## src/rtl/seq_double_dabble.sv

```systemverilog
// Sequential binary-to-BCD converter (shift-and-add-3), one bit per clock.
// Optional leading-zero blanking mask enabled by SEQ_DOUBLE_DABBLE_BLANK_EN.
//
// state | meaning
// IDLE  | waiting for an operand, in_ready high
// SHIFT | one add-3/shift iteration per clock, counter counts down
// DONE  | result presented with out_valid, held until out_ready
module seq_double_dabble #(
  parameter int BIN_WIDTH = 16,
  parameter int DIGITS    = 5
) (
  input  logic                  clock,
  input  logic                  reset_n,
  input  logic                  in_valid,
  output logic                  in_ready,
  input  logic [BIN_WIDTH-1:0]  bin_in,
  output logic                  out_valid,
  input  logic                  out_ready,
  output logic [4*DIGITS-1:0]   bcd_out,
  output logic                  overflow
`ifdef SEQ_DOUBLE_DABBLE_BLANK_EN
  ,
  output logic [DIGITS-1:0]     blank_mask
`endif
);

  localparam int BCD_W = 4 * DIGITS;
  localparam int CNT_W = $clog2(BIN_WIDTH + 1);

  typedef enum logic [1:0] {IDLE, SHIFT, DONE} state_t;

  state_t               state;
  logic [BIN_WIDTH-1:0] bin_sr;
  logic [BCD_W-1:0]     acc;
  logic [CNT_W-1:0]     cnt;

  logic [BCD_W-1:0]     acc_adj;
  logic [BCD_W-1:0]     acc_next;
  logic [BIN_WIDTH-1:0] bin_next;
  logic                 carry_out;
  logic                 last_iter;

  // Correct each digit before the shift so that doubling carries into the next digit.
  always_comb begin
    acc_adj = acc;
    for (int i = 0; i < DIGITS; i++) begin
      if (acc[4*i +: 4] >= 4'd5)
        acc_adj[4*i +: 4] = acc[4*i +: 4] + 4'd3;
    end
    {carry_out, acc_next, bin_next} = {acc_adj, bin_sr, 1'b0};
  end

  assign last_iter = (state == SHIFT) && (cnt == CNT_W'(1));

  always_ff @(posedge clock or negedge reset_n) begin
    if (!reset_n) begin
      state     <= IDLE;
      in_ready  <= 1'b1;
      out_valid <= 1'b0;
      bin_sr    <= '0;
      acc       <= '0;
      cnt       <= '0;
      bcd_out   <= '0;
      overflow  <= 1'b0;
    end else begin
      case (state)
        IDLE: begin
          if (in_valid && in_ready) begin
            bin_sr   <= bin_in;
            acc      <= '0;
            overflow <= 1'b0;
            cnt      <= CNT_W'(BIN_WIDTH);
            in_ready <= 1'b0;
            state    <= SHIFT;
          end
        end
        SHIFT: begin
          acc    <= acc_next;
          bin_sr <= bin_next;
          cnt    <= cnt - CNT_W'(1);
          if (carry_out)
            overflow <= 1'b1;
          // bcd_out is only refreshed here so the previous result survives the conversion.
          if (last_iter) begin
            bcd_out   <= acc_next;
            out_valid <= 1'b1;
            state     <= DONE;
          end
        end
        DONE: begin
          if (out_ready) begin
            out_valid <= 1'b0;
            in_ready  <= 1'b1;
            state     <= IDLE;
          end
        end
        default: begin
          state     <= IDLE;
          in_ready  <= 1'b1;
          out_valid <= 1'b0;
        end
      endcase
    end
  end

`ifdef SEQ_DOUBLE_DABBLE_BLANK_EN
  logic [DIGITS-1:0] blank_next;
  logic              zero_above;

  // Digit 0 is never blanked so a zero result still shows one digit.
  always_comb begin
    blank_next = '0;
    zero_above = 1'b1;
    for (int i = DIGITS - 1; i >= 0; i--) begin
      zero_above    = zero_above & (acc_next[4*i +: 4] == 4'd0);
      blank_next[i] = zero_above;
    end
    blank_next[0] = 1'b0;
  end

  always_ff @(posedge clock or negedge reset_n) begin
    if (!reset_n)
      blank_mask <= '0;
    else if (last_iter)
      blank_mask <= blank_next;
  end
`endif

endmodule
```

## config.mk

```make
export PLATFORM = asap7
export DESIGN_NAME = seq_double_dabble
export DESIGN_NICKNAME = d
export VERILOG_FILES = /design/src/rtl/seq_double_dabble.sv
export SDC_FILE = /design/constraint.sdc
export NUM_CORES = 1
export LEC_CHECK = 0
export BUFFER_PORTS_ARGS = -buffer_cell BUFx4_ASAP7_75t_R
export CAP_MARGIN = 15
export CORE_MARGIN = 0.75
export CORE_UTILIZATION = 53
export CORNER = TC
export CTS_CLUSTER_DIAMETER = 15
export DETAILED_ROUTE_END_ITERATION = 8
export GPL_TIMING_DRIVEN = 0
export PLACE_DENSITY = 0.78
export SYNTH_ARGS = -nofsm -noshare
export SYNTH_HDL_FRONTEND = slang
export SYNTH_SLANG_ARGS = --single-unit
```

## constraint.sdc

```tcl
# times in ps, capacitances in fF
create_clock -name clock -period 214 [get_ports clock]
set_input_delay 32.1 -clock clock [delete_from_list [all_inputs] [get_ports clock]]
set_output_delay 32.1 -clock clock [all_outputs]
set_load 5 [all_outputs]
```

## asap7_excerpts/config.mk

```make
# Some lines of asap7/config.mk
# The design's config.mk overrides what is set with ?=.
export DONT_USE_CELLS          = *x1p*_ASAP7* *xp*_ASAP7*
export DONT_USE_CELLS          += SDF* ICG*
export IO_PLACER_H             ?= M4
export IO_PLACER_V             ?= M5
export MIN_ROUTING_LAYER       ?= M2
export MIN_CLK_ROUTING_LAYER   ?= M4
export MAX_ROUTING_LAYER       ?= M7
```

## asap7_excerpts/tech.lef

```lef
# Some lines of asap7/lef/asap7_tech_1x_201209.lef
LAYER M1
  TYPE ROUTING ;
  DIRECTION VERTICAL ;
  PITCH 0.036 ;
  WIDTH 0.018 ;
END M1
LAYER M2
  TYPE ROUTING ;
  DIRECTION HORIZONTAL ;
  WIDTH 0.018 ;
  PITCH 0.045 0.036 ;
END M2
LAYER M3
  TYPE ROUTING ;
  DIRECTION VERTICAL ;
  PITCH 0.036 ;
  WIDTH 0.018 ;
END M3
LAYER M4
  TYPE ROUTING ;
  DIRECTION HORIZONTAL ;
  PITCH 0.048 ;
  WIDTH 0.024 ;
END M4
LAYER M5
  TYPE ROUTING ;
  DIRECTION VERTICAL ;
  PITCH 0.048 ;
  WIDTH 0.024 ;
END M5
LAYER M6
  TYPE ROUTING ;
  DIRECTION HORIZONTAL ;
  PITCH 0.064 ;
  WIDTH 0.032 ;
END M6
LAYER M7
  TYPE ROUTING ;
  DIRECTION VERTICAL ;
  PITCH 0.064 ;
  WIDTH 0.032 ;
  TYPE ROUTING ;
  DIRECTION VERTICAL ;
END M7
# Some lines of asap7/lef/asap7sc7p5t_28_R_1x_220121a.lef
SITE asap7sc7p5t
  CLASS CORE ;
  SIZE 0.054 BY 0.270 ;
END asap7sc7p5t
```

## asap7_excerpts/setRC.tcl

```tcl
# Some lines of asap7/setRC.tcl
# kohm/um and fF/um, for estimates until the routed wires are extracted.
set_layer_rc -layer M2 -resistance 4.62311E-02 -capacitance 1.84542E-01
set_layer_rc -layer M3 -resistance 3.63251E-02 -capacitance 1.53955E-01
set_layer_rc -layer M4 -resistance 2.03083E-02 -capacitance 1.89434E-01
set_layer_rc -layer M5 -resistance 1.93005E-02 -capacitance 1.71593E-01
set_layer_rc -layer M6 -resistance 1.18619E-02 -capacitance 1.76146E-01
set_layer_rc -layer M7 -resistance 1.25311E-02 -capacitance 1.47030E-01
set_wire_rc -signal -resistance 3.23151E-02 -capacitance 1.73323E-01
set_wire_rc -clock -resistance 5.13971E-02 -capacitance 1.44549E-01
```

## asap7_excerpts/cells.lib

```liberty
/* Parts of the Liberty data used for synthesis and timing (excerpt, values as in the source).
   Cells: for some kinds of gate, the type with the most total area after synthesis (run 1). Some
   cells of the worst setup path after layout (run 1) are included. Some of that path's arcs have
   their delay table, with only the index points near the path's slews and loads. Of an arc's
   conditions, only those that set its delay on the path are kept. Further tables are examples, with
   their first few index points only. Units and nominal conditions, the same in each file, are given
   once. Everything else is left out. */
/* asap7/lib/NLDM/asap7sc7p5t_AO_RVT_TT_nldm_211120.lib.gz */
library (asap7sc7p5t_AO_RVT_TT_nldm_211120) {
  delay_model : table_lookup;
  capacitive_load_unit (1,ff);
  leakage_power_unit : "1pW";
  time_unit : "1ps";
  voltage_unit : "1V";
  input_threshold_pct_fall : 50;
  input_threshold_pct_rise : 50;
  nom_temperature : 25;
  nom_voltage : 0.7;
  output_threshold_pct_fall : 50;
  output_threshold_pct_rise : 50;
  slew_lower_threshold_pct_fall : 10;
  slew_lower_threshold_pct_rise : 10;
  slew_upper_threshold_pct_fall : 90;
  slew_upper_threshold_pct_rise : 90;
  operating_conditions (PVT_0P7V_25C) {
    process : 1;
    temperature : 25;
    voltage : 0.7;
  }
  cell (AO21x1_ASAP7_75t_R) {
    area : 0.08748;
    leakage_power () {
      value : 121.333;
    }
    pin (Y) {
      direction : output;
      function : "(A1 * A2) + (B)";
    }
    pin (A1) {
      direction : input;
      capacitance : 0.556025;
    }
    pin (A2) {
      direction : input;
      capacitance : 0.57002;
    }
    pin (B) {
      direction : input;
      capacitance : 0.570737;
    }
  }
}
/* asap7/lib/NLDM/asap7sc7p5t_INVBUF_RVT_TT_nldm_220122.lib.gz */
library (asap7sc7p5t_INVBUF_RVT_TT_nldm_211120) {
  lu_table_template (delay_template_7x7_x1) {
    variable_1 : input_net_transition;
    variable_2 : total_output_net_capacitance;
  }
  cell (BUFx6f_ASAP7_75t_R) {
    area : 0.1458;
    pin (Y) {
      direction : output;
      function : "A";
      timing () {
        related_pin : "A";
        timing_sense : positive_unate;
        timing_type : combinational;
        cell_fall (delay_template_7x7_x1) {
          index_1 ("20, 40");
          index_2 ("2.88, 5.76, 11.52, 23.04");
          values ( \
            "21.2604, 23.4789, 27.2467, 33.9522", \
            "27.2737, 29.6023, 33.501, 40.2615" \
          );
        }
      }
    }
    pin (A) {
      direction : input;
      capacitance : 1.20287;
    }
  }
  cell (INVx1_ASAP7_75t_R) {
    area : 0.04374;
    leakage_power () {
      value : 51.1588;
    }
    pin (Y) {
      direction : output;
      function : "!A";
    }
    pin (A) {
      direction : input;
      capacitance : 0.619928;
    }
  }
}
/* asap7/lib/NLDM/asap7sc7p5t_OA_RVT_TT_nldm_211120.lib.gz */
library (asap7sc7p5t_OA_RVT_TT_nldm_211120) {
  lu_table_template (delay_template_7x7_x1) {
    variable_1 : input_net_transition;
    variable_2 : total_output_net_capacitance;
  }
  cell (OA21x2_ASAP7_75t_R) {
    area : 0.10206;
    leakage_power () {
      value : 177.822;
    }
    pin (Y) {
      direction : output;
      function : "(A1 * B) + (A2 * B)";
      timing () {
        related_pin : "B";
        timing_sense : positive_unate;
        timing_type : combinational;
        when : "(A1 * !A2)";
        cell_rise (delay_template_7x7_x1) {
          index_1 ("5, 10, 20");
          index_2 ("1.44, 2.88");
          values ( \
            "21.7928, 25.4705", \
            "22.9436, 26.6196", \
            "25.2324, 28.9025" \
          );
        }
      }
    }
    pin (A1) {
      direction : input;
      capacitance : 0.554684;
    }
    pin (A2) {
      direction : input;
      capacitance : 0.584891;
    }
    pin (B) {
      direction : input;
      capacitance : 0.572654;
    }
  }
}
/* asap7/lib/NLDM/asap7sc7p5t_SEQ_RVT_TT_nldm_220123.lib */
library (asap7sc7p5t_SEQ_RVT_TT_nldm_220123) {
  lu_table_template (delay_template_7x7) {
    variable_1 : input_net_transition;
    variable_2 : total_output_net_capacitance;
  }
  power_lut_template (passive_power_template_7x1) {
    variable_1 : input_transition_time;
  }
  cell (DFFASRHQNx1_ASAP7_75t_R) {
    area : 0.37908;
    leakage_power () {
      value : 288.555;
    }
    pin (QN) {
      direction : output;
      function : "IQN";
      timing () {
        related_pin : "CLK";
        timing_sense : non_unate;
        timing_type : rising_edge;
        cell_fall (delay_template_7x7) {
          index_1 ("20, 40");
          index_2 ("0.72, 1.44, 2.88");
          values ( \
            "57.3852, 63.2169, 72.3062", \
            "63.0432, 68.8819, 77.9739" \
          );
        }
      }
    }
    pin (CLK) {
      direction : input;
      capacitance : 0.462899;
      internal_power () {
        when : "(!D * !RESETN * !SETN * !QN)";
        rise_power (passive_power_template_7x1) {
          index_1 ("5, 10, 20");
          values ( \
            "0.267014, 0.264108, 0.259228" \
          );
        }
      }
    }
    pin (D) {
      direction : input;
      capacitance : 0.561679;
    }
    pin (RESETN) {
      direction : input;
      capacitance : 0.73979;
    }
    pin (SETN) {
      direction : input;
      capacitance : 1.07945;
    }
    ff (IQN,IQNN) {
      clear : "!SETN";
      clocked_on : "CLK";
      next_state : "!D";
      preset : "!RESETN";
    }
  }
}
/* asap7/lib/NLDM/asap7sc7p5t_SIMPLE_RVT_TT_nldm_211120.lib.gz */
library (asap7sc7p5t_SIMPLE_RVT_TT_nldm_211120) {
  lu_table_template (delay_template_7x7_x1) {
    variable_1 : input_net_transition;
    variable_2 : total_output_net_capacitance;
  }
  cell (NAND2x1_ASAP7_75t_R) {
    area : 0.08748;
    pin (Y) {
      direction : output;
      function : "(!A) + (!B)";
      timing () {
        related_pin : "B";
        timing_sense : negative_unate;
        timing_type : combinational;
        cell_rise (delay_template_7x7_x1) {
          index_1 ("20, 40");
          index_2 ("0.72, 1.44");
          values ( \
            "13.3084, 16.7799", \
            "17.7759, 22.5123" \
          );
        }
      }
    }
    pin (A) {
      direction : input;
      capacitance : 0.990183;
    }
    pin (B) {
      direction : input;
      capacitance : 0.990331;
    }
  }
  cell (OR5x2_ASAP7_75t_R) {
    area : 0.13122;
    pin (Y) {
      direction : output;
      function : "(A) + (B) + (C) + (D) + (E)";
      timing () {
        related_pin : "C";
        timing_sense : positive_unate;
        timing_type : combinational;
        cell_fall (delay_template_7x7_x1) {
          index_1 ("10, 20");
          index_2 ("1.44, 2.88, 5.76, 11.52");
          values ( \
            "54.3996, 59.6057, 67.7234, 80.67", \
            "56.4595, 61.6536, 69.7851, 82.7386" \
          );
        }
      }
    }
    pin (A) {
      direction : input;
      capacitance : 0.517105;
    }
    pin (B) {
      direction : input;
      capacitance : 0.469478;
    }
    pin (C) {
      direction : input;
      capacitance : 0.467634;
    }
    pin (D) {
      direction : input;
      capacitance : 0.469152;
    }
    pin (E) {
      direction : input;
      capacitance : 0.506193;
    }
  }
}
```

=== Word-level counts from Yosys, hierarchy flattened ===
Index checks and enable logic that the tools add are counted.

* Register bits: 66
* Bits in latches: 0
* RAM bits: 0
* Bits in read-only memories: 0
* Input port bits: 20
* Output and inout port bits: 23
* Word-level logic and storage cells: 61
* Memories kept: 0

* Add/subtract/negate cells: 6
* $mul: 0
* Divide/modulo/power cells: 0
* Order comparisons: 5
* Eq/ne operators: 7
* Shifts and indexed selects: 0
* Mux-type cells: 23
* Bitwise operators: 2
* Reduce and logical (&&, ||, !) cells: 10

{| class="wikitable"
|+ Operators by type and width
! cell !! count
|-
| $pmux W20 S2 || 1
|-
| $pmux W16 S2 || 1
|-
| $add A4 B2 Y4 const B || 5
|-
| $ge A4 B3 Y1 const B || 5
|-
| $mux W20 || 1
|-
| $mux W4 || 5
|-
| $mux W16 || 1
|-
| $reduce_and A3 Y1 || 4
|-
| $pmux W5 S2 || 1
|-
| $ne A2 B2 Y1 const B || 4
|-
| $mux W2 || 3
|-
| $pmux W1 S3 || 2
|-
| $pmux W2 S3 || 1
|-
| $eq A5 B1 Y1 const B || 1
|-
| $mux W1 || 5
|-
| $mux W5 || 1
|-
| $sub A5 B1 Y5 const B || 1
|-
| $reduce_and A2 Y1 || 2
|-
| $eq A2 B1 Y1 const B || 1
|-
| $eq A2 B2 Y1 const B || 1
|-
| $logic_and A1 B1 Y1 || 2
|-
| $logic_not A2 Y1 || 1
|-
| $not A1 Y1 || 2
|-
| $pmux W1 S2 || 1
|-
| $reduce_bool A2 Y1 || 1
|}

=== Logic depth before layout (Yosys ltp) ===
Gate-level depths: netlist (run 1).

* Word-level depth: 4
* Depth in mapped cells: 6
* Gate-level depth less buffers: 4

=== Worst setup path before layout (run 1) ===
No wires, ideal clock.

* Path type: reg2reg
* Start: register state[1]
* End: register bcd_out[18]
* Setup time: 18.8 ps
* Arrival time: 213.9 ps
* Data required time: 195.2 ps
* Path slack: -18.7 ps
* Stages on the path, launching flop included: 7
* Buffers on the path: 2
* Period minus slack after synthesis: 232.7 ps
* Path through: DFFASRHQNx1 -> BUFx6f -> INVx3 -> OR5x2 -> BUFx6f -> NAND2x1 -> OA21x2

* Longest elaborated chain between the ends: 3

{| class="wikitable"
|+ Ends and longest elaborated chain
! what !! RTL line !! text
|-
| start, declared || 32 || <nowiki>state_t state;</nowiki>
|-
| start signal, assigned || 57 || <nowiki>state <= IDLE;</nowiki>
|-
| start signal, assigned || 74 || <nowiki>state <= SHIFT;</nowiki>
|-
| start signal, assigned || 87 || <nowiki>state <= DONE;</nowiki>
|-
| $eq A2 B1 Y1 (*) || 53, 66 ||
|-
| $logic_and A1 B1 Y1 || 53 || <nowiki>assign last_iter = (state == SHIFT) && (cnt == CNT_W'(1));</nowiki>
|-
| $reduce_and A2 Y1 (no line) (*) || - ||
|-
| end signal, assigned || 85 || <nowiki>bcd_out <= acc_next;</nowiki>
|-
| end, declared || 19 || <nowiki>output logic [4*DIGITS-1:0] bcd_out,</nowiki>
|}

Mark *: on every way between the ends. The rest lies on a longest branch, timed or not.
A chain may end at the register's enable or synchronous reset.

=== Worst setup path after layout (run 1) ===
* Start: register state[0]
* End: register bcd_out[17]

Same word-level chain as after synthesis.

=== The excerpt's cells in the synthesized netlist (run 1) ===
{| class="wikitable"
|+ Cells by type
! library cell !! count !! area (sq um)
|-
| DFFASRHQNx1 || 66 || 25.019
|-
| AO21x1 || 48 || 4.199
|-
| OA21x2 || 30 || 3.062
|-
| INVx1 || 62 || 2.712
|-
| NAND2x1 || 27 || 2.362
|-
| BUFx6f || 6 || 0.875
|-
| OR5x2 || 1 || 0.131
|-
| other types (25) || 114 || 12.131
|-
| total || 354 || 50.491
|}

=== Cell delays on the worst setup path of the routed design (run 1) ===
Loads are pin plus wire capacitance. Wire resistance can move a delay away from a plain table lookup.

* Path type: reg2reg
* Clock arrival at the launching flip-flop: 62.4 ps

{| class="wikitable"
|+ Arc by arc
! library cell !! arc !! edge in and out !! input wire delay (ps) !! input slew (ps) !! fanout !! load capacitance (fF) !! arc delay (ps) !! arrival at the output (ps)
|-
| DFFASRHQNx1 || CLK to QN || rise to fall || 0.0 || 31.9 || 1 || 1.33 || 65.7 || 128.1
|-
| BUFx6f || A to Y || fall to fall || 0.1 || 26.6 || 3 || 6.06 || 25.5 || 153.7
|-
| OR5x2 || C to Y || fall to fall || 0.4 || 12.4 || 4 || 5.67 || 67.7 || 221.8
|-
| BUFx6f || A to Y || fall to fall || 0.2 || 36.4 || 10 || 12.40 || 31.3 || 253.4
|-
| NAND2x1 || B to Y || fall to rise || 4.0 || 24.2 || 1 || 0.73 || 14.3 || 271.6
|-
| OA21x2 || B to Y || rise to rise || 0.1 || 14.4 || 1 || 0.68 || 22.0 || 293.7
|}

* Arrival time: 293.8 ps
* Data required time: 261.3 ps
* Path slack: -32.4 ps

==> results of run 1 <==
[worst paths after layout]
| check | from | end | cells past startpoint |
|---|---|---|---|
| max | state[0] | bcd_out[17] | 5 |
| min | reset_n | acc[2] | 2 |
| max reg2reg | state[0] | bcd_out[17] | 5 |
| min reg2reg | bin_sr[3] | bin_sr[3] | 2 |
| max in group asynchronous | reset_n | in_ready | 2 |
| min in group clock | bin_in[1] | bin_sr[1] | 3 |
[power by group]
group	internal [mW]	total (mW)	switching [mW]
clock	0.110	0.236	0.126
combinational	0.716	1.37	0.650
sequential	0.558	0.662	0.105
total	1.38	2.26	0.880
[routing by layer]
metal	routed length [um]	share of wire	track usage	vias up
M1	-	-	-	1459
M2	371	0.35	0.234	2205
M3	546	0.52	0.215	285
M4	111	0.11	0.0275	33
M5	23	0.022	0.0279	0
M6	0	0	0	0
M7	0	0	0	-
[state kept, by name (all words and copies together) (netlist names)]
register	count
out_valid	1
in_ready	1
acc	20
bcd_out	20
bin_sr	16
state	2
overflow	1
cnt	5
[critical path, stage by stage (launching register included)]
cell	delay, ps
DFFASRHQNx1	66
BUFx6f	25
OR5x2	68
BUFx6f	31
NAND2x1	14
OA21x2	22
[layout by cell type (no fill, tap or decap), types with 2 or more instances in the layout]
| cell | instances |
|---|---|
| DFFASRHQNx1 | 66 |
| TIEHIx1 | 66 |
| INVx1 | 62 |
| AO21x1 | 48 |
| BUFx3 | 38 |
| BUFx4 | 36 |
| OA21x2 | 30 |
| BUFx6f | 25 |
| AO32x1 | 21 |
| NAND2x1 | 19 |
| BUFx2 | 18 |
| AND3x1 | 12 |
| NAND2x2 | 10 |
| OAI21x1 | 8 |
| OAI22x1 | 8 |
| NOR2x1 | 6 |
| AND2x2 | 6 |
| BUFx4f | 5 |
| XNOR2x2 | 5 |
| OA211x2 | 5 |
| AO21x2 | 4 |
| AOI21x1 | 4 |
| BUFx8 | 3 |
| BUFx12f | 2 |
| INVx4 | 2 |
| OR5x1 | 2 |
[cell families (layout without fill, tap and decap cells)]
group           after synthesis  in the layout
simple gates                 62             62
flops                        66             66
compound gates              131            131
xor+xnor                      5              5
buf+inv                      89            194
other cells                   1             66
[what timing repair did]
action	in CTS	in global routing
setup buffers	21	22
gates resized for setup	38	20
cloned	5	1
endpoints found under the hold margin	16	0
pin swaps	23	7
hold buffers	3	0
setup endpoints to repair	64	81
[final cells by class]
class                      instances  share of cell area
multi-input combinational        198               0.308
inverter                          65              0.0440
buffer                            23              0.0433
tap                               70              0.0302
tie                               66              0.0427
sequential                        66               0.370
clock buffer                      13              0.0205
clock inverter                     1             0.00129
timing repair buffer              92               0.140
[stage by stage]
step	setup TNS (ps)	setup slack [ps]	utilization	hold slack [ps]
floorplan	-597	-17.9	-	5.43
finish	-1255	-32.4	0.736	-1.02
detailed placement	-1230	-29.6	0.653	57.9
global route	-1521	-36.7	0.736	-0.0574
global placement	-1121	-29.2	0.653	57.0
CTS	-1226	-31.0	0.707	5.67
==> impl_metrics.tcl, run 1 <==
set metrics [dict create \
    ys_async_sr_fraction 1.00 \
    drive_gt1_frac 0.378 \
    slew_violations 0 \
    yosys.area.top_type_share 0.496 \
    layout.cells.non_filler 594 \
    synth_area_leaders "DFFASRHQNx1 (50%), AO21x1 (8.3%), OA21x2 (6.1%)" \
    first_pass_iters 4 \
    synth.cell_area_sq_um 50.5 \
    synthSimpleGateAreaFrac 0.113 \
    clock_sinks 66 \
    end_kind "register" \
    wl_per_cell_um 1.77 \
    grt_max_degree 67 \
    io_buffers 42 \
    post-route-drc-count 0 \
    clk_root_buffer_cell "BUFx2" \
    finalSetupViolations 65 \
    dp_cells 531 \
    seqCellArea_sq_um 25.0 \
    synth_comb_area_leader "compound AO/OA/AOI/OAI gates" \
    grt_pass1_wl_mm 1.66 \
    hold_class "in -> async" \
    cts_made_buffers 9 \
    status "complete, but fails checks" \
    cts.htree.levels 3 \
    fillers 454 \
    drtIter0Drc 126 \
    power_mw 2.26 \
    cts_tree "built" \
    num_rows 35 \
    rsz0062_at_grt "yes" \
    synth_most_common_cell "DFFASRHQNx1" \
    start_kind "register" \
    ctsLongestPathBuffers 2 \
    dpl_cell_area_sq_um 60.0 \
    overflow 0 \
    area_growth_syn_to_layout_pct 34.0 \
    p_leak_nw 53.7 \
    core_sq_um 91.9 \
    grt_pass1_vias 3553 \
    yosys-top-cells-count "DFFASRHQNx1 (66), INVx1 (62), AO21x1 (48)" \
    stdcell_area_sq_um 67.6 \
    slew_headroom 0.413 \
    gp_congestion 0.534 \
    final_nets 541 \
    yosys.area_share.adder 0 \
    yosysUniqueCellTypes 32 \
    setup_slack_ps -32.4 \
    synth_xor_area_frac 0.0159 \
    hold_viol 1 \
    die_h_um 11.3 \
    worstPathArrival_ps 294 \
    fin_crit_ps 246 \
    reg2reg_slack_ps -32 \
    ys_warn_count 1 \
    avgViaCountPerCell 6.70 \
    ys_dominant_reg_cell "DFFASRHQNx1" \
    fp.dieW_um 11.3 \
    num_antenna_cells 0 \
    synth_top_cell_by_area "DFFASRHQNx1" \
    cp_data_required_time_ps 261 \
    io_pins 43 \
    avgSynthCellArea_sq_um 0.143 \
    cap_violations 0 \
    ys_seq_elements 66 \
    finalWirelength_mm 1.05 \
    max_freq_ghz 4.06 \
    vias 3982 \
    start_util 0.550 \
    holdWs_ps -1.02 \
    final_antenna_net_count 0 \
    multi_input_area_sq_um 20.8 \
    tightestPinTransition_ps 188 \
    finClkSkew_ps 5.43 \
    power.density_mw_per_mm2 33500 \
    setup.worst_path.class "reg -> reg" \
    fin_crit_sh 1.15 \
    critPathMaxFanout 10 \
    synthCells 354 \
    clkLatencyLatePin_ps 63 \
    ir_worst_vdd_uv 10700 \
    synth_compound_area_frac 0.273 \
    violations "hold timing, setup timing" \
    hpwlAfterDp_um 668 \
    groute.usage.overall 0.103 \
    die_area_sq_um 127 \
    clk_pin_slew_ps 32 \
    ys_seq_area_frac 0.496 \
]
No activity file was read; power rests on OpenSTA's default activity.
==> inputs of run 2 (changes only) <==
--- a/config.mk
+++ b/config.mk
@@ -5,11 +5,12 @@
 export SDC_FILE = /design/constraint.sdc
 export NUM_CORES = 1
 export LEC_CHECK = 0
-export BUFFER_PORTS_ARGS = -buffer_cell BUFx4_ASAP7_75t_R
-export CAP_MARGIN = 15
+export BUFFER_PORTS_ARGS = -buffer_cell BUFx2_ASAP7_75t_R
+export CAP_MARGIN = 20
 export CORE_MARGIN = 0.75
 export CORE_UTILIZATION = 53
 export CORNER = TC
+export CTS_BUF_LIST = BUFx4_ASAP7_75t_R BUFx8_ASAP7_75t_R BUFx16f_ASAP7_75t_R
 export CTS_CLUSTER_DIAMETER = 15
 export DETAILED_ROUTE_END_ITERATION = 8
 export GPL_TIMING_DRIVEN = 0
==> run 2 against run 1 <==
Against the previous run:
- the run ends with setup timing unresolved
- sequential power is 3% higher
- hold slack better by 4.3 ps
- global-route usage is 0.22 points lower
- wire length hardly changed
- combinational power is 7% lower
- count of clock-buffer cells in the layout is 4 lower
- critical endpoint is now bcd_out[8]
==> impl_metrics.tcl, run 2 (synthesis results as in run 1) <==
set metrics [dict create \
    overflow 0 \
    rsz0062_at_grt "yes" \
    start_util 0.550 \
    setup.worst_path.class "reg -> reg" \
    ctsLongestPathBuffers 2 \
    status "complete, but fails checks" \
    area_growth_syn_to_layout_pct 31.1 \
    start_kind "register" \
    cap_violations 0 \
    multi_input_area_sq_um 21.1 \
    core_sq_um 91.9 \
    slew_violations 0 \
    cts_tree "built" \
    critPathLaunch "state[1]" \
    wl_per_cell_um 1.78 \
    io_buffers 42 \
    max_freq_ghz 3.95 \
    cts_made_buffers 9 \
    ir_worst_vdd_uv 10200 \
    cts.htree.levels 3 \
    critPathMaxFanout 6 \
    hpwlAfterDp_um 660 \
    gp_congestion 0.534 \
    final_antenna_net_count 0 \
    fillers 472 \
    top_regs "acc: 20 flops, bcd_out: 20 flops, bin_sr: 16 flops" \
    end_kind "register" \
    r2r-start "state[1]" \
    grt_pass1_wl_mm 1.61 \
    most-common-layout-cells "DFFASRHQNx1 (66), TIEHIx1 (66), INVx1 (62)" \
    clk_pin_slew_ps 23 \
    power.density_mw_per_mm2 33100 \
    clk_root_buffer_cell "BUFx4" \
    p_leak_nw 50.3 \
    finClkSkew_ps 4.60 \
    power_mw 2.19 \
    io_pins 43 \
    post-route-drc-count 0 \
    seqCellArea_sq_um 25.0 \
    wl_m2_um 354 \
    clock_sinks 66 \
    fin_crit_ps 253 \
    groute.usage.overall 0.101 \
    setup_slack_ps -39.3 \
    m3WireLength_um 552 \
    drtIter0Drc 116 \
    finalSetupViolations 64 \
    slew_headroom 0.798 \
    hold_start "bin_in[6]" \
    num_rows 35 \
    final_util 0.721 \
    num_antenna_cells 0 \
    worstPathArrival_ps 312 \
    grt_pass1_vias 3417 \
    clkLatencyLatePin_ps 63 \
    violations "setup timing" \
    vias 3848 \
    tightestPinTransition_ps 64.7 \
    final_nets 534 \
    die_h_um 11.3 \
    drive_gt1_frac 0.380 \
    fin_crit_sh 1.18 \
    fp.dieW_um 11.3 \
    die_area_sq_um 127 \
    finalWirelength_mm 1.05 \
    avgViaCountPerCell 6.53 \
    cp_data_required_time_ps 272 \
    hold_viol 0 \
    first_pass_iters 4 \
    route.m4.wl_um 121 \
    grt_max_degree 67 \
    hold_class "in -> reg" \
]
run 2: per-layer routing:
layer / GRT usage / vias to the layer above / share of wire
M4: 0.0284 / 32 / 0.12
M3: 0.209 / 281 / 0.53
M1: - / 1447 / -
M2: 0.231 / 2088 / 0.34
M5: 0.0268 / 0 / 0.020
M6: 0 / 0 / 0
M7: 0 / - / 0
run 2: worst paths after layout:
path	cells after the start	to	slack, ps
worst max-delay path	6	bcd_out[8]	-39
worst min-delay path	4	bin_sr[6]	3
worst max register to register	6	bcd_out[8]	-39
worst min register to register	1	overflow	58
max in group asynchronous	3	in_ready	163
min in group asynchronous	3	acc[3]	6
run 2: cell type report:
type,count,share of cell area
clock buffer,9,0.0139
sequential,66,0.378
tie,66,0.0436
tap,70,0.0308
clock inverter,7,0.00815
buffer,23,0.0403
inverter,65,0.0449
timing repair buffer,85,0.122
multi-input combinational,198,0.318
run 2: power by group:
| part | total, mW | switching [mW] | internal (mW) | leakage, nW |
|---|---|---|---|---|
| Combinational | 1.28 | 0.629 | 0.654 | 37.7 |
| Clock | 0.229 | 0.139 | 0.0892 | 1.66 |
| Sequential | 0.681 | 0.122 | 0.559 | 11.0 |
run 2: worst max-delay path, cell delays in order, from the launching register on:
cell and delay [ps]:
DFFASRHQNx1 62, BUFx6f 22, INVx4 7, OR5x2 73
BUFx3 30, BUFx2 27, AO21x2 26
run 2: stage by stage:
step	worst slack, ps	cell area [sq um]	instances	TNS [ps]	hold WS [ps]
global route	-44.2	66.2	589	-1673	1.72
floorplan	-17.9	53.7	419	-597	5.43
global placement	-29.2	58.8	531	-1134	55.3
detailed placement	-32.9	58.8	531	-1251	55.6
CTS	-34.8	63.6	573	-1135	1.52
finish	-39.3	66.2	589	-1431	3.28
run 2: timing repair:
| item | 4_1_cts | 5_1_grt |
|---|---|---|
| pin swaps | 9 | 15 |
| setup endpoints to repair | 64 | 67 |
| endpoints found under the hold margin | 3 | 12 |
| setup buffers | 19 | 8 |
| hold buffers | 2 | 5 |
| gates cloned | 5 | 2 |
| gates resized for setup | 41 | 24 |
==> inputs of run 3 (changes only) <==
--- a/config.mk
+++ b/config.mk
@@ -7,6 +7,7 @@
 export LEC_CHECK = 0
 export BUFFER_PORTS_ARGS = -buffer_cell BUFx2_ASAP7_75t_R
 export CAP_MARGIN = 20
+export CORE_ASPECT_RATIO = 1.2
 export CORE_MARGIN = 0.75
 export CORE_UTILIZATION = 53
 export CORNER = TC
==> run 3 against run 2 <==
Against the previous run:
- the run still ends with setup timing unresolved
- clock skew is 0.41 ps lower
- register-to-register slack better by 8 ps
- hold slack worse by 0.17 ps
- cell area is 0.88% lower
- sequential share of layout area is 0.34 points higher
- largest cell class unchanged
- largest power group unchanged
- highest routed layer unchanged
==> impl_metrics.tcl, run 3 (synthesis results as in run 1) <==
set metrics [dict create \
    fp.dieW_um 10.4 \
    worstPathArrival_ps 292 \
    die_h_um 12.2 \
    die_area_sq_um 127 \
    p_leak_nw 49.0 \
    grt_max_degree 67 \
    vias 3786 \
    ctsLongestPathBuffers 2 \
    setup.worst_path.class "reg -> reg" \
    rsz0062_at_grt "yes" \
    cts.htree.levels 3 \
    most-common-layout-cells "DFFASRHQNx1 (66), TIEHIx1 (66), INVx1 (62)" \
    avgViaCountPerCell 6.43 \
    cts_made_buffers 9 \
    p_int_mw 1.29 \
    max_freq_ghz 4.07 \
    r2r_cells 6 \
    clk_root_buffer_cell "BUFx4" \
    num_rows 39 \
    clkLatencyLatePin_ps 64 \
    dp_slack_ps -31.4 \
    cts_tree "built" \
    hold_start "bin_in[1]" \
    top_regs "acc: 20 flops, bcd_out: 20 flops, bin_sr: 16 flops" \
    start_util 0.541 \
    comb_power_share 0.577 \
    grt_util_m4 0.0246 \
    slew_violations 0 \
    groute.usage.overall 0.101 \
    start_kind "register" \
    drtIter0Drc 58 \
    p_switching_mw 0.877 \
    fin_crit_sh 1.15 \
    cap_violations 0 \
    cp_data_required_time_ps 260 \
    power.density_mw_per_mm2 33000 \
    use_m3 0.225 \
    core_sq_um 93.3 \
    drive_gt1_frac 0.364 \
    holdWs_ps 3.11 \
    hold_viol 0 \
    violations "setup timing" \
    r2r_end "bcd_out[7]" \
    post-route-drc-count 0 \
    clk_pin_slew_ps 24 \
    finClkSkew_ps 4.19 \
    finalWirelength_um 996 \
    hold_path_depth 3 \
    grt_pass1_vias 3614 \
    fin_crit_ps 246 \
    io_buffers 42 \
    num_antenna_cells 0 \
    critPathMaxFanout 6 \
    switching_share 0.405 \
    area_growth_syn_to_layout_pct 29.9 \
    final_antenna_net_count 0 \
    p_clk_frac 0.113 \
    hpwlAfterDp_um 663 \
    finalSetupViolations 63 \
    reg2reg_slack_ps -32 \
    io_pins 43 \
    grt_most_used_layer "M3" \
    grt_pass1_wl_mm 1.65 \
    setup_slack_ps -31.7 \
    grt_use_m2 0.209 \
    min_to "bin_sr[1]" \
    clock_sinks 66 \
    end_kind "register" \
    overflow 0 \
    gp_congestion 0.557 \
    power.share.sequential 0.311 \
    power_mw 2.17 \
    first_pass_iters 3 \
    r2r-start "state[1]" \
    ir_worst_vdd_uv 9440 \
    final_nets 526 \
    wl_per_cell_um 1.69 \
    hold_class "in -> reg" \
    tightestPinTransition_ps 62.3 \
    slew_headroom 0.805 \
    status "complete, but fails checks" \
]
run 3: cell count changes in the layout (fill, tap and decap cells not counted), sizes merged:
cell  before  now
BUF      117  110
INV       72   71
run 3: through the flow:
| stage | utilization | cell area [sq um] | cells | setup TNS, ps |
|---|---|---|---|---|
| after global routing | 0.704 | 65.6 | 589 | -1602 |
| final | 0.704 | 65.6 | 589 | -1282 |
| after global placement | 0.633 | 59.0 | 539 | -1188 |
| after CTS | 0.683 | 63.7 | 580 | -1149 |
| after floorplan | - | 53.7 | 419 | -597 |
| after detailed placement | 0.633 | 59.0 | 539 | -1195 |
run 3: power groups by stage:
stage                     logic [mW]  registers, mW  clock network (mW)
after floorplan                0.918          0.667                   0
after global placement          1.07          0.676                   0
after detailed placement        1.08          0.680                   0
after CTS                       1.21          0.666               0.246
after global routing            1.30          0.684               0.259
final                           1.25          0.673               0.244
run 3: area by class of cell:
| type | count | area, sq um |
|---|---|---|
| Buffer | 23 | 2.74 |
| Clock buffer | 10 | 1.09 |
| Clock inverter | 6 | 0.496 |
| Fill cell | 492 | 27.6 |
| Inverter | 65 | 2.97 |
| Multi-Input combinational cell | 198 | 20.9 |
| Sequential cell | 66 | 25.0 |
| Tap cell | 78 | 2.27 |
| Tie cell | 66 | 2.89 |
| Timing Repair Buffer | 77 | 7.23 |
run 3: layer usage:
metal | wire, um | vias up
M1 | - | 1431
M2 | 323 | 2048
M3 | 540 | 270
M4 | 107 | 37
M5 | 25 | 0
M6 | 0 | 0
M7 | 0 | -
run 3: how the worst max path moves through the flow:
stage	start	cells past startpoint	to
6_report	state[1]	6	bcd_out[7]
5_1_grt	state[0]	5	bcd_out[7]
4_1_cts	cnt[1]	6	bcd_out[0]
3_5_place_dp	cnt[3]	5	bcd_out[17]
3_3_place_gp	cnt[3]	5	bcd_out[17]
2_1_floorplan	cnt[3]	5	bcd_out[18]
run 3: repair_timing:
item / 4_1_cts / 5_1_grt
cloned: 6 / 0
endpoints found under the setup margin: 64 / 67
pin swaps: 18 / 3
setup buffers: 17 / 3
hold buffers: 2 / 5
gates resized for setup: 30 / 24
hold endpoints to repair: 4 / 13
run 3: worst max-delay path, stage by stage (launching register included):
cell	delay [ps]
DFFASRHQNx1	61
BUFx6f	22
INVx4	7
OR5x2	67
BUFx6f	31
NAND2x1	12
OA21x2	23
